**src/rtl/word_packer_pkg.sv**
```systemverilog
// Shared sizing constants and the debug state encoding of the word packer.
package word_packer_pkg;

  localparam int NB_DATA_DEF = 8;
  localparam int N_WORD_DEF  = 8;
  localparam int NB_TOTAL    = NB_DATA_DEF * N_WORD_DEF;
  localparam int NB_PTR      = $clog2(N_WORD_DEF);
  localparam int NB_CNT      = $clog2(N_WORD_DEF + 1);

  // Bit 1 = an output frame is held, bit 0 = a frame is being filled.
  // Both can be set together: filling continues while the output waits.
  typedef enum logic [1:0] {
    ST_EMPTY        = 2'b00,
    ST_FILLING      = 2'b01,
    ST_HOLD         = 2'b10,
    ST_HOLD_FILLING = 2'b11
  } state_e;

  function automatic state_e state_of(input logic hold, input logic filling);
    return state_e'({hold, filling});
  endfunction

endpackage

```
**src/rtl/word_packer_frame_hold_reg.sv**
```systemverilog
// Registered output stage: loads a frame, holds it under backpressure and
// releases it on the downstream handshake.
module frame_hold_reg #(
  parameter int WIDTH = 8
) (
  input  logic             clock,
  input  logic             reset,
  input  logic             i_load,
  input  logic [WIDTH-1:0] i_load_data,
  input  logic             i_ready,
  output logic [WIDTH-1:0] o_data,
  output logic             o_valid,
  output logic             o_load_ok
);

  logic [WIDTH-1:0] r_data;
  logic             r_valid;

  // A new frame may be loaded when the slot is free or drains this cycle.
  assign o_load_ok = reset && (!r_valid || i_ready);
  assign o_data    = r_data;
  assign o_valid   = r_valid;

  // Load has priority over drain so back-to-back frames never bubble.
  always_ff @(posedge clock or negedge reset) begin
    if (!reset) begin
      r_data  <= '0;
      r_valid <= 1'b0;
    end else if (i_load) begin
      r_data  <= i_load_data;
      r_valid <= 1'b1;
    end else if (r_valid && i_ready) begin
      r_valid <= 1'b0;
    end
  end

endmodule

```
**src/rtl/word_packer.sv**
```systemverilog
// Collects serial NB_DATA-bit samples into an N_WORD-word frame (word 0 in
// the LSBs) and presents it on a registered valid/ready output.
//
// Handshake semantics (both sides): a transfer happens on a rising edge
// where valid && ready are both high; valid, once raised, holds together
// with its payload until that transfer; ready never depends on valid.
module word_packer
  import word_packer_pkg::*;
#(
  parameter int NB_DATA = NB_DATA_DEF,
  parameter int N_WORD  = N_WORD_DEF
) (
  input  logic                         clock,
  input  logic                         reset,
  input  logic [NB_DATA-1:0]           i_data,
  input  logic                         i_valid,
  input  logic                         i_last,
  output logic                         o_ready,
  output logic [NB_DATA*N_WORD-1:0]    o_data,
  output logic                         o_valid,
  input  logic                         i_ready,
  output logic [$clog2(N_WORD+1)-1:0]  o_nwords,
  output logic                         o_partial,
  output state_e                       o_dbg_state
);

  localparam int W_TOTAL = NB_DATA * N_WORD;
  localparam int W_PTR   = $clog2(N_WORD);
  localparam int W_CNT   = $clog2(N_WORD + 1);
  localparam int W_HOLD  = 1 + W_CNT + W_TOTAL;

  logic [W_PTR-1:0]   r_wr_ptr;
  logic [W_TOTAL-1:0] r_acc;
  state_e             r_state;
  state_e             w_state_nxt;

  logic               w_ready;
  logic               w_valid;
  logic               w_accept;
  logic               w_last_slot;
  logic               w_complete;
  logic [W_TOTAL-1:0] w_frame;
  logic [W_CNT-1:0]   w_nwords;
  logic               w_partial;
  logic [W_HOLD-1:0]  w_hold_q;

  assign w_last_slot = (r_wr_ptr == W_PTR'(N_WORD - 1));
  assign w_accept    = i_valid && w_ready;
  assign w_complete  = w_accept && (w_last_slot || i_last);
  assign w_nwords    = W_CNT'(r_wr_ptr) + W_CNT'(1);
  assign w_partial   = !w_last_slot;

  // Slots above wr_ptr are always zero in r_acc (only slot wr_ptr is ever
  // written and the whole accumulator clears on completion), so the outgoing
  // frame is r_acc with slot wr_ptr replaced by the incoming sample.
  for (genvar k = 0; k < N_WORD; k++) begin : g_slot
    logic w_sel;
    assign w_sel = (r_wr_ptr == W_PTR'(k));
    assign w_frame[(k+1)*NB_DATA-1 -: NB_DATA] =
      w_sel ? i_data : r_acc[(k+1)*NB_DATA-1 -: NB_DATA];

    // Per-slot write enable; completion zero-fills for the next frame.
    always_ff @(posedge clock or negedge reset) begin
      if (!reset) begin
        r_acc[(k+1)*NB_DATA-1 -: NB_DATA] <= '0;
      end else if (w_complete) begin
        r_acc[(k+1)*NB_DATA-1 -: NB_DATA] <= '0;
      end else if (w_accept && w_sel) begin
        r_acc[(k+1)*NB_DATA-1 -: NB_DATA] <= i_data;
      end
    end
  end

  // Write pointer: advance on accept, restart at slot 0 on completion.
  always_ff @(posedge clock or negedge reset) begin
    if (!reset) begin
      r_wr_ptr <= '0;
    end else if (w_complete) begin
      r_wr_ptr <= '0;
    end else if (w_accept) begin
      r_wr_ptr <= r_wr_ptr + W_PTR'(1);
    end
  end

  frame_hold_reg #(
    .WIDTH (W_HOLD)
  ) u_hold (
    .clock       (clock),
    .reset       (reset),
    .i_load      (w_complete),
    .i_load_data ({w_partial, w_nwords, w_frame}),
    .i_ready     (i_ready),
    .o_data      (w_hold_q),
    .o_valid     (w_valid),
    .o_load_ok   (w_ready)
  );

  assign o_ready   = w_ready;
  assign o_valid   = w_valid;
  assign o_data    = w_hold_q[W_TOTAL-1:0];
  assign o_nwords  = w_hold_q[W_TOTAL +: W_CNT];
  assign o_partial = w_hold_q[W_HOLD-1];

  // Next debug state from the next values of wr_ptr!=0 and o_valid.
  always_comb begin
    w_state_nxt = ST_EMPTY;
    w_state_nxt = state_of(w_complete || (w_valid && !i_ready),
                           !w_complete && (w_accept || (r_wr_ptr != '0)));
  end

  // Debug state register.
  always_ff @(posedge clock or negedge reset) begin
    if (!reset) begin
      r_state <= ST_EMPTY;
    end else begin
      r_state <= w_state_nxt;
    end
  end

  assign o_dbg_state = r_state;

endmodule

```
**config.mk**
```make
export PLATFORM = ihp-sg13g2
export DESIGN_NAME = word_packer
export DESIGN_NICKNAME = d
export VERILOG_FILES = /design/src/rtl/word_packer_pkg.sv /design/src/rtl/word_packer_frame_hold_reg.sv /design/src/rtl/word_packer.sv
export SDC_FILE = /design/constraint.sdc
export NUM_CORES = 1
export LEC_CHECK = 0
export ABC_AREA = 1
export BUFFER_PORTS_ARGS = -buffer_cell sg13g2_buf_1
export CAP_MARGIN = 20
export CORE_MARGIN = 20
export CORE_UTILIZATION = 58
export CTS_CLUSTER_SIZE = 7
export DETAILED_ROUTE_END_ITERATION = 8
export GPL_TIMING_DRIVEN = 0
export PLACE_DENSITY = 0.87
export SLEW_MARGIN = 40
export SYNTH_ARGS = -nofsm -noshare
export SYNTH_HDL_FRONTEND = slang
export SYNTH_SLANG_ARGS = --single-unit
```
**constraint.sdc**
```tcl
create_clock -name clock -period 1.1 [get_ports clock]
set_input_delay 0.11 -clock clock [delete_from_list [all_inputs] [get_ports clock]]
set_output_delay 0.11 -clock clock [all_outputs]
set_load 0.02 [all_outputs]
```
Word-level counts from Yosys, hierarchy flattened
Index checks and enable logic that the tools add are counted.
Word-level totals
  flip-flop bits (word level): 139
  latch bits: 0
  RAM bits: 0
  memory bits (read-only): 0
  logic and storage cells: 83
  memories kept: 0
Cells by class
  add/subtract/negate cells: 2
  multipliers: 0
  divide/modulo/power cells: 0
  order comparisons: 0
  eq/ne operators: 7
  shift operators: 0
  multiplexer cells: 28
  bitwise gates (word level): 0
  reductions and logical operators: 34
Operators by type and width (count)
  2-to-1 mux 8 bit: 24
  nonzero test 2 bit: 10
  logical AND 1 bit: 14
  equality test 3 bit, second input constant: 4
  equality test 3 x 2 -> 1 bit, second input constant: 2
  2-to-1 mux 3 bit: 2
  adder 3 x 1 -> 4 bit, second input constant: 1
  zero test 1 bit: 4
  logical OR 1 bit: 4
  adder 3 x 1 -> 3 bit, second input constant: 1
  equality test 3 x 1 -> 1 bit, second input constant: 1
  zero test 3 bit: 1
  nonzero test 3 bit: 1
  2-to-1 mux 1 bit: 2

Longest topological paths before layout
Gate-level depths: netlist of the first run.
  word-level depth: 7
  mapped depth: 10
  gate-level depth less buffers: 7

By module
From an unflattened synthesis of the first run, not the netlist that was laid out.
Unflattened totals
  cell total of the unflattened synthesis: 764
  area total of the unflattened synthesis: 12221.8 sq um
Modules (own cells, without submodules)
  word_packer: instances 1, cells an instance 466, area each 6791.3 sq um, seq. area each 3380.2 sq um
  frame_hold_reg: instances 1, cells an instance 298, area each 5430.5 sq um, seq. area each 3429.2 sq um

Least setup slack after synthesis of the first run
No wires, ideal clock.
  path type: reg-to-reg
  start: reg r_wr_ptr[0]
  end: reg u_hold.r_data[0], in the netlist u_hold.o_data[0]
  setup time: 121 ps
  data arrival time: 856 ps
  setup slack: 123 ps
  stages on the path, launching flop included: 11
  path buffers: 4
  path through: dfrbpq_1 buf_16 nand2_2 nor2_2 nor2_2 nor2_2 buf_8 buf_16 buf_16 nor2_2 a21oi_2
Between the ends
  longest elaborated chain between the ends: 3
  elaborated cells between the ends (all ways): 5
  classes of those cells: eq/ne (1); mux (1); reduce/logical (3)
Ends and longest elaborated chain
  from (decl): line word_packer.sv:32  | logic [W_PTR-1:0] r_wr_ptr;
  from (signal assigned): line word_packer.sv:81  | r_wr_ptr <= r_wr_ptr + W_PTR'(1);
  equality test 3 bit: line word_packer.sv:47  | assign w_last_slot = (r_wr_ptr == W_PTR'(N_WORD - 1));
  logical OR 1 bit: line word_packer.sv:49  | assign w_complete = w_accept && (w_last_slot || i_last);
  logical AND 1 bit: line word_packer.sv:49
  to (signal assigned): line word_packer_frame_hold_reg.sv:30  | r_data <= i_load_data;
  to (decl): line word_packer_frame_hold_reg.sv:16  | logic [WIDTH-1:0] r_data;
Parallel ways exist; a longest one is shown, timed or not.
A chain may end at the register's enable or synchronous reset.

Final worst setup path of the first run
  start: reg r_wr_ptr[1]
  end: reg r_acc[33]
Between the ends
  longest elaborated chain between the ends: 4
  elaborated cells between the ends (all ways): 7
  classes of those cells: eq/ne (2); mux (1); reduce/logical (4)
Ends and longest elaborated chain
  equality test 3 bit: line word_packer.sv:47
  logical OR 1 bit: line word_packer.sv:49
  logical AND 1 bit: line word_packer.sv:49
  2-to-1 mux 8 bit / nonzero test 2 bit (equally long branches)
  to (signal, indexed assignment): line word_packer.sv:69  | r_acc[(k+1)*NB_DATA-1 -: NB_DATA] <= i_data;
  to (decl): line word_packer.sv:33  | logic [W_TOTAL-1:0] r_acc;
Parallel ways exist; a longest one is shown, timed or not.

==> run summary, run 1 <==
The flow ran to the end, but the final reports show violations. The final reports fail on fanout limit, setup timing. The total number of yosys warnings was 1; the clock latency of the later-clocked register in the worst-skew pair was 0.38 ns.

The die is 186 um wide. The run gives 0.129 as the total global-route track usage. The run gives 0.866 as the post-layout utilization of the core.

By area the synthesized netlist is led by dfrbpq_1, nand2_1, nor2_1. The first TritonRoute pass finished after 5 iterations. The number of max-fanout violations in the final report is 1. For the worst setup path, the data required time is 1.33 ns.

The level count of the clock H-tree was 5. Worst flop-to-flop path endpoint: r_acc[33]. The prevailing post-synth register cell was dfrbpq_1.

Measured along the y axis, the die boundary spans 186 um. After detailed placement, the total cell area comes to 13400 sq um. The tools report the final global-route overflow total as 0. The compound-cell area share of the yosys netlist is 0.105, and the fraction of the cycle the final worst path needs is 1.26.

The area share of and/or/nand/nor cells after synthesis is 0.251, and the number of max-cap violations is 0. The number of global-route vias before repair is 6330, and the gate count of the mapped netlist is 731. The start point of the worst hold path was i_data[7]. The first global-routing pass estimated 48.9 mm of wire. The share of the synthesized area in the top cell type was 0.551. The sum of net half-perimeters after detailed placement was 19.6 mm. Post-route minimum period: 1.39 ns. The number of endpoints failing setup at the final stage was 139; the largest fanout on the critical path was 8. The post-synthesis area per instance came out at 16.9 sq um. In the final routing, the length of wire on Metal2 measures 18.5 mm. Clock skew on the completed layout was measured at 0.0135 ns. The worst setup timing slack at the placement stage came out at -1.73 ns.

The placer congestion estimate was 0.524; the measured slew at the worst slew-check pin was 0.371 ns. The cell sitting at the root of the clock tree is a buf_8. The flow inserted 0 tap cells. The post-synthesis sequential area ratio was 0.551.

The type of the worst setup path was register to register. The fraction of synthesized cell area in xor and xnor cells is 0, and the total CTS buffers is 49. The logs give 0 for the post-detailed-route DRC marker count and 17600 sq um for the final cell area excluding filler cells. The proportion of layout cells with a drive suffix above 1 came out at 0.320.

The logs give 401 nW for the leakage power and 0 for the number of routed nets with antenna violations. Counting instances in the post-synthesis netlist gives the leading cell types as nand2_1, dfrbpq_1, nor2_1, a21oi_1, nand3_1. TritonCTS built the clock tree. In this run, post-CTS hold repair placed 0 buffers. The clock transition at the register clock pins on the worst setup and hold paths after CTS was 0.03 ns.

The worst hold path passes through 3 cells. The tools report the nature of the critical path startpoint as a register. In the final design database the tool counted 1020 nets. The startpoint of the most critical register-to-register path is r_wr_ptr[1]. The maximum resistive drop on vdd came out at 9.40 mV. For hold timing, the worst endpoint is u_hold.o_data[31].

For the maximum number of pins on one net before global-route repair, the log shows 17. Wire segments on Metal3 add up to 15.2 mm in the final route. The tools report the total length of routed Metal4 wires as 6.60 mm.

The worst setup path is captured at a register. The tools report the mapped cell area as 12400 sq um. The power per cell area was 1090 nW/um^2. No sink is reached through more buffers than the 3 on the longest clock path. The initial core utilization came out at 0.608. The logs give -0.288 ns for the setup slack after layout and 1.62 ns for the arrival time reported for the critical path endpoint. Dividing the detail-routed wire length by the instance count gives 39.8 um. Share of cell area taken by muxes after synthesis: 0. The final route contains 7376 vias. CTS saw 139 sinks. After detailed routing, the total wire length is 40.4 mm.

Using the TritonRoute via totals, the vias-per-cell ratio works out to 7.26. The core region is 20300 sq um. Summed over all instances, the cell type with the most area after synthesis is dfrbpq_1. The dominant combinational cell family by area after synthesis is simple AND/OR/NAND/NOR gates. Number of pins with negative max-slew slack in the final report: 0. In this run, synthesis produced a sequential element count of 139. The count of buffers added on input and output ports is 77. The floorplan step defined a die boundary enclosing 34600 sq um.

The depth of the worst register-to-register path was 12. The netlist uses 22 different library cells. The final-report hold violation count is 0. The slack of the worst reg-to-reg path is -0.29 ns, and the maximum frequency from static timing analysis is 720 MHz. In this run, the number of DRC markers left after iteration 0 of detailed routing was 913. The worst relative slew slack came out at 0.852.

The repair_antennas step left the layout with diodes totalling 0. In this run the core area contains 37 standard-cell rows. The number of nets handed over by synthesis was 744. The path category of the worst min-delay check was input pin to register. The I/O pin total was 86. The most used standard cell by instance count after synthesis was nand2_1. The number of antenna violations at the first check in global routing is 0.

Area overhead of the layout relative to synthesis: 42.5%. Setup repair after global routing could not meet its margin everywhere.
layout make-up:
type	count	area [sq um]
plain buffers	45	1090
clock buffers	49	1500
clock inverters	11	59.9
fillers	494	2730
inverters	30	187
multi-input cells	511	4710
flip-flops and latches	139	6820
repair buffers	231	3250
worst max-delay path: stages (launching register included):
cell and delay, ns:
dfrbpq_2 0.20, buf_8 0.08, buf_16 0.07, nand3_1 0.08
buf_4 0.11, nand2_2 0.05, nand2_2 0.10, buf_16 0.11
buf_2 0.10, buf_16 0.08, buf_16 0.07, nand3_1 0.06
nand2_1 0.13
placed cells by master, fill, tap and decap left out:
cell,count
buf_1,162
nand2_1,156
dfrbpq_1,135
buf_8,67
buf_16,59
nor2_1,58
nand2_2,57
nand3_1,53
a21oi_2,50
nor2_2,46
o21ai_1,41
inv_1,36
a21oi_1,34
buf_2,23
buf_4,14
nand2b_1,7
and2_1,5
dfrbpq_2,4
inv_2,3
nor3_1,2
inv_8,1
inv_4,1
nor2b_1,1
nand4_1,1
power by group:
part / switching (mW) / internal [mW]
clock: 2.05 / 4.34
sequential: 0.491 / 8.29
combinational: 2.44 / 1.64
per-layer routing:
metal | part of all wire | GRT usage | vias up
Metal1 | - | - | 3039
Metal2 | 0.46 | 0.345 | 3530
Metal3 | 0.38 | 0.177 | 778
Metal4 | 0.16 | 0.0130 | 29
Metal5 | 0.0041 | 0 | -
how the worst max path moves through the flow:
| stage | startpoint | to | depth (start not counted) |
|---|---|---|---|
| 6_report | r_wr_ptr[1] | r_acc[33] | 12 |
| 5_1_grt | r_wr_ptr[1] | r_acc[33] | 12 |
| 4_1_cts | u_hold.o_valid | u_hold.o_data[3] | 12 |
| 3_5_place_dp | reset | u_hold.o_data[18] | 15 |
| 3_3_place_gp | reset | u_hold.o_data[16] | 8 |
| 2_1_floorplan | r_wr_ptr[0] | u_hold.o_data[0] | 10 |
metrics by stage:
step           cells  power (mW)  setup TNS, ns  hold WS (ns)
5_1_grt         1016        19.7         -24.59        0.0675
3_3_place_gp     808        11.4        -710.85         0.263
2_1_floorplan    731        10.5              0         0.207
4_1_cts          970        18.1          -3.43        0.0398
6_report        1016        19.3         -16.47        0.0707
3_5_place_dp     870        11.6        -175.27         0.265
kinds of logic after synthesis:
family,after synthesis
flops,139
buf+inv,81
simple gates,386
compound gates,125
repair_timing:
| action | in CTS | in global routing |
|---|---|---|
| gates resized for setup | 151 | 124 |
| endpoints found under the setup margin | 140 | 139 |
| pin swaps | 29 | 43 |
| setup buffers | 45 | 51 |
| cloned | 0 | 0 |
registers in the layout (all words and copies together), names as in the netlist:
signal,cells
r_wr_ptr,3
u_hold.o_data,69
u_hold.o_valid,1
r_acc,64
o_dbg_state,2
No activity file was read; power rests on OpenSTA's default activity.
==> run 2, diff against run 1 <==
- CELL_PAD_IN_SITES_DETAIL_PLACEMENT: default -> 1
- CELL_PAD_IN_SITES_GLOBAL_PLACEMENT: default -> 2
- CORE_UTILIZATION: 58 -> 39
- PLACE_DENSITY: 0.87 -> 0.86
==> run 2 against run 1 <==
Compared with the run above:
- register-to-register slack improved by 0.12 ns
- via count down 16%
- cell count about the same
- non-clock buffer count decreased by 1
- the run still ends with fanout limit, setup timing unresolved
==> run summary, run 2 (same netlist as run 1, synthesis figures left out) <==
The flow ran to the end, but the final reports show violations. The checks that failed: fanout limit, setup timing. The logs give 46 for the standard-cell row count and 0 for the number of antenna violations at the first check in global routing. The sequential power share is 0.460.

Measured along the y axis, the die boundary spans 218 um. Summed over all layers, the global routing overflow is 0. Across the VDD grid, the largest voltage drop is 17.2 mV. Entering global routing, the biggest net connects 17 pins. In the layout the commonest cells are buf_1, nand2_1, dfrbpq_1.

The sum of net half-perimeters after detailed placement is 22.4 mm. At the end of routability-driven placement, the weighted congestion stood at 0.537. The portion of total power attributed to combinational logic came out at 0.210. The fraction of the cycle the final worst path needs is 1.15. For this design the ratio of total power to cell area is 1070 nW/um^2. The area overhead of the layout relative to synthesis works out to 43.7%. The global-route wire length before repair came out at 49.2 mm.

The run gives 13400 sq um as the instance area after placement. Clock-pin slew was measured on the worst setup and hold paths at 0.03 ns. TritonCTS built the clock tree. The post-detailed-route DRC marker count is 0, and the largest fanout on the critical path is 7. Once layout is complete, the cells apart from fillers number 1015. Across the routed clock network, the largest skew measured is 0.0114 ns.

Counting along the longest clock path gives a buffer depth of 3. Setup violations remaining at the end of the flow were counted as 136. The logs give 1.51 ns for the arrival time reported for the critical path endpoint and 6521 for the number of global-route vias before repair. The switching portion of total power is 0.242, and the ratio of routed vias to standard cells is 6.11.

Root cell of the clock tree: buf_8. For the setup slack after layout, the log shows -0.167 ns. The detailed-route wire length per cell works out to 33.5 um. Data on the critical path is required at its endpoint by 1.35 ns. After the first detailed-routing iteration, the DRC count stood at 396. The library cell used most frequently in the layout, excluding fill and tap cells, is buf_1. For the finished layout, the period the worst path requires is 1.27 ns. The run gives -11.29 ns as the total negative slack. The worst relative slew slack is 0.852, and the fraction of power consumed by the clock network is 0.330. The master of the slowest instance on the critical path was dfrbpq_2. The internal power of the cells totals 14.3 mW. The number of max-cap violations came out at 0.

The filler cells instantiated in the layout total 1944. The number of max-fanout violations in the final report was 1; the count of nets after finishing was 1019. STA classifies the critical path endpoint as a register. The tools report the leakage power as 891 nW. For the worst-skew pair, the clock arrives at the later sink with an insertion delay of 0.37 ns. 86 I/O pins were placed. First-pass iteration count of the detailed router: 6.

The placeable core region was 30900 sq um; the initial core utilization was 0.400. The worst setup path is launched from a register. The critical path is of the register to register type. The largest single stage delay on the critical path is 0.19 ns.

The number of inserted diodes is 0, and the number of pins with negative max-slew slack in the final report is 0. Clock tree synthesis inserted a total of 49 buffers. The total global-route track usage was 0.0924; the total clock sinks was 139.

After routing the design area is 17800 sq um. The logs give 5 for the level count of the clock H-tree and 0 for the number of tap cells inserted. Routed signal wires occupy layers up through Metal4. The wire length on Metal3 is 14.5 mm. The count of vias placed by the detailed router is 6200. The number of flip-flops in the largest register was 69; the number of instances in the placed design was 869.

The measured slew at the worst slew-check pin works out to 0.371 ns. The tools report the final-report hold violation count as 0. The tools report the total length of routed Metal4 wires as 839 um. The path category of the worst min-delay check is input pin to register.

Once detail routing completed, the nets flagged for antenna violations numbered 0. Timing would allow up to 789 MHz. The worst setup timing slack at the placement stage came out at -1.67 ns. Setup repair after global routing could not meet its margin everywhere. For the total routed wire length on the Metal2 layer, the log shows 18.7 mm.

The net switching power is 4.58 mW, and the overall die width is 218 um. The tightest hold margin is 0.0383 ns. Walking the worst path, the cells encountered are buf_8 > buf_16 > buf_1 > inv_4 > nand3_1 > buf_8 > buf_4 > nor2_2 > nand3_1 > nand2_1. The routed design has 34.0 mm of wire. The proportion of layout cells with a drive suffix above 1 was 0.359; the number of port buffers was 77. The die covers 47600 sq um.
[run 2: cell types whose count changed in the layout (fill, tap and decap cells not counted), sizes merged]
cell,change
buf,-1
[run 2: power by group through the flow]
stage	clock network, mW	logic [mW]	registers, mW
finish	6.24	3.98	8.71
global route	6.53	4.31	8.79
CTS	6.26	3.61	8.69
detailed placement	0	2.98	8.70
global placement	0	2.79	8.74
floorplan	0	1.49	9.04
[run 2: routing by layer]
metal | vias up | global-route usage
Metal1 | 3029 | -
Metal2 | 3059 | 0.236
Metal3 | 112 | 0.143
Metal4 | 0 | 0.000277
Metal5 | - | 0
[run 2: through the flow]
step                utilization  power, mW
floorplan                     -       10.5
global placement          0.419       11.5
detailed placement        0.433       11.7
CTS                       0.550       18.6
global route              0.575       19.6
finish                    0.575       18.9
[run 2: what timing repair did]
item                                   in CTS  in global routing
endpoints found under the hold margin       0                  0
pin swaps                                  50                 40
setup buffers                              63                 35
cloned                                      0                  0
setup endpoints to repair                 140                138
gates resized for setup                   229                 82
hold buffers                                0                  0
[run 2: worst paths after layout]
kind | start | end | slack [ns] | cells after the start
max in group asynchronous | reset | u_hold.o_data[34] | 0.29 | 4
setup reg to reg | r_wr_ptr[1] | r_acc[46] | -0.17 | 10
hold reg to reg | r_acc[61] | r_acc[61] | 0.28 | 2
setup / recovery | r_wr_ptr[1] | r_acc[46] | -0.17 | 10
min in group asynchronous | reset | r_acc[23] | 0.15 | 2
hold / removal | i_data[7] | r_acc[47] | 0.04 | 4
[run 2: cell type report]
cell class                 count  area (sq um)  share of cell area
timing repair buffer         227          3100               0.174
clock buffer                  49          1500              0.0847
buffer                        48          1220              0.0684
multi-input combinational    511          4870               0.274
sequential                   139          6820               0.384
clock inverter                11          59.9             0.00337
inverter                      30           196              0.0110
[run 2: critical path, delay by kind of cell (launching register included)]
kind / cells / cell delay [ns]
buffers and inverters: 6 / 0.48
flip-flops: 1 / 0.19
AND/OR/NAND/NOR: 4 / 0.47
==> run 3, diff against run 2 <==
- SLEW_MARGIN: 40 -> default
- clock period: 1.1 -> 1.38 ns (I/O delays scaled with it)
==> run 3 against run 2 <==
Compared with the run above:
- the flow finishes with violations (fanout limit)
- worst hold slack better by 0.066 ns
- critical path depth did not move
- global-route usage fell by 0.71 points
- die area stayed put
- sequential power down 21%
- power decreased by 24%
- final area is 14% lower
- via count fell by 8.1%
- core utilization down 8.0 points
- critical path type unchanged
- largest cell class unchanged
==> run summary, run 3 (same netlist as run 1, synthesis figures left out) <==
The number of pins with negative max-slew slack in the final report came out at 0. Critical path startpoint: r_wr_ptr[1]. The fraction of the cycle the final worst path needs was 0.936; the largest fanout on the critical path was 8. The tools report the number of endpoints failing setup at the final stage as 0. The count of nets after finishing is 942.

The initial core utilization is 0.400, and the I/O pin total is 86. The worst setup timing slack at the placement stage came out at -1.42 ns. In this run the static leakage power is 1000 nW. The final-report hold violation count came out at 0. Detailed placement ended at an HPWL of 22.4 mm. After global routing the overflow that remains totals 0. Across the placement rows, the number of tap cells is 0. Setup slack closes at 0.0889 ns.

Buffers placed on the I/O ports in this run total 77. TritonCTS built the clock tree. The run finished, with violations left.

The die covers 47600 sq um. At the pin with the least slew margin, the transition time is 0.373 ns. Total clock sinks: 139.

Leaving out fill and tap cells, the most frequent cell in the layout is nand2_1. The detailed-route wire length per cell was 32.1 um; the ratio of routed vias to standard cells was 6.07. The tools report the root cell of the clock tree as buf_8.

The number of instances in the placed design came out at 869. The tightest hold margin was 0.104 ns; the post-layout utilization of the core was 0.495. The clock period could shrink to 1.29 ns. STA classifies the critical path startpoint as a register. After routing, the total negative slack on setup checks comes to 0 ns. Data arrives at the worst endpoint at 1.54 ns. The congestion estimate from routability-driven global placement came to 0.537.

Once detail routing completed, the nets flagged for antenna violations numbered 0. After the first detailed-routing iteration, the DRC count stood at 297. The number of max-fanout violations in the final report was 1; the standard-cell row count was 46. The first-pass iteration count of the detailed router is 4, and the worst relative slew slack is 0.851. For the worst setup path, the data required time is 1.63 ns. The number of inserted diodes came out at 0.

After the flow finishes, the layout carries non-filler instances totaling 938. The run gives 30900 sq um as the placeable core region. The overall die width is 218 um. The critical path is of the register to register type. The run gives 3 as the maximum number of buffers from clock root to sink. The area growth from synthesis to layout is 23.7%. In this run the most critical hold path is launched from i_data[7].

Entering global routing, the biggest net connects 17 pins. Counting the buffers created by CTS gives 49. Summing all placed instances gives a cell area of 13400 sq um.

In this run the vertical extent of the chip is 218 um. The proportion of layout cells with a drive suffix above 1 was 0.220; the post-detailed-route DRC marker count was 0. Once layout is done, the placed cells without fillers occupy 15300 sq um. The run gives 6176 as the number of global-route vias before repair. The run gives 0 as the number of antenna violations at the first check in global routing. Path category of the worst min-delay check: input pin to register.

The register with the most flip-flops in the layout has 69 of them. Across the VDD grid, the largest voltage drop is 14.4 mV. The clock arrives with 0.00940 ns of skew. The H-tree was split into 5 levels.

The run gives 14.3 mW as the total power of the final layout. In the layout the commonest cells are nand2_1, dfrbpq_1, buf_1. The final reports fail on fanout limit.

Clock latency on the worst-skew pair, taken at its later pin, is 0.37 ns. After clock tree synthesis, the clock-pin slew on the worst setup and hold paths is 0.03 ns. Across all layers, the routed design uses 5696 vias. The worst register-to-register path begins at r_wr_ptr[1].

The total global-route track usage was 0.0852; the power per cell area was 935 nW/um^2. The total wirelength of the detailed-routed design was 30.1 mm. The tool flagged a number of max-cap violations equal to 0. Sort of element at the end of the critical path: a register.

For this run, the top clock speed supported by timing is 775 MHz. The first global-routing pass estimated 45.5 mm of wire. Across all register-to-register paths, the minimum setup slack is 0.09 ns.
run 3: cell types whose count changed in the layout (fill, tap and decap cells not counted), moves of 32 or more:
cell,previous run,this run
nand2_1,146,196
nand2_2,67,17
buf_1,161,123
buf_16,55,22
a21oi_1,22,54
a21oi_2,62,30
run 3: routing by layer:
metal / GRT usage / part of all wire / routed length (um) / vias up
Metal1: - / - / - / 2868
Metal2: 0.211 / 0.53 / 15900 / 2739
Metal3: 0.138 / 0.45 / 13600 / 87
Metal4: 0 / 0.019 / 578 / 2
Metal5: 0 / 0.000033 / 1 / -
run 3: worst paths after layout:
kind,end,depth (start not counted)
max reg2reg,r_acc[13],10
min reg2reg,r_acc[56],2
min in group asynchronous,r_acc[23],2
min,r_acc[47],4
max,r_acc[13],10
max in group asynchronous,u_hold.o_data[32],4
run 3: where the power goes:
part | internal, mW | switching (mW) | total, mW
Combinational | 0.921 | 1.53 | 2.45
Sequential | 6.61 | 0.293 | 6.90
Clock | 3.46 | 1.50 | 4.96
Total | 11.0 | 3.32 | 14.3
run 3: repair_timing:
item                       CTS  global route
gates cloned                 0             0
pin swaps                    2             6
resized for setup           44            21
hold endpoints to repair     2             0
hold buffers                 1             0
setup buffers                3             6
setup endpoints to repair  139           101
run 3: critical path, stage by stage (launching register included):
cell	delay (ns)
dfrbpq_2	0.19
buf_8	0.08
buf_8	0.08
nand3_1	0.04
buf_2	0.10
nand2_2	0.07
nor2_2	0.15
buf_8	0.12
buf_1	0.18
nand3_1	0.11
nand2_1	0.06
run 3: layout make-up:
| type | count | area [sq um] |
|---|---|---|
| Sequential cell | 139 | 6810 |
| Buffer | 51 | 983 |
| Timing Repair Buffer | 147 | 1360 |
| Clock buffer | 49 | 1500 |
| Inverter | 30 | 172 |
| Clock inverter | 11 | 59.9 |
| Fill cell | 2072 | 15600 |
| Multi-Input combinational cell | 511 | 4400 |
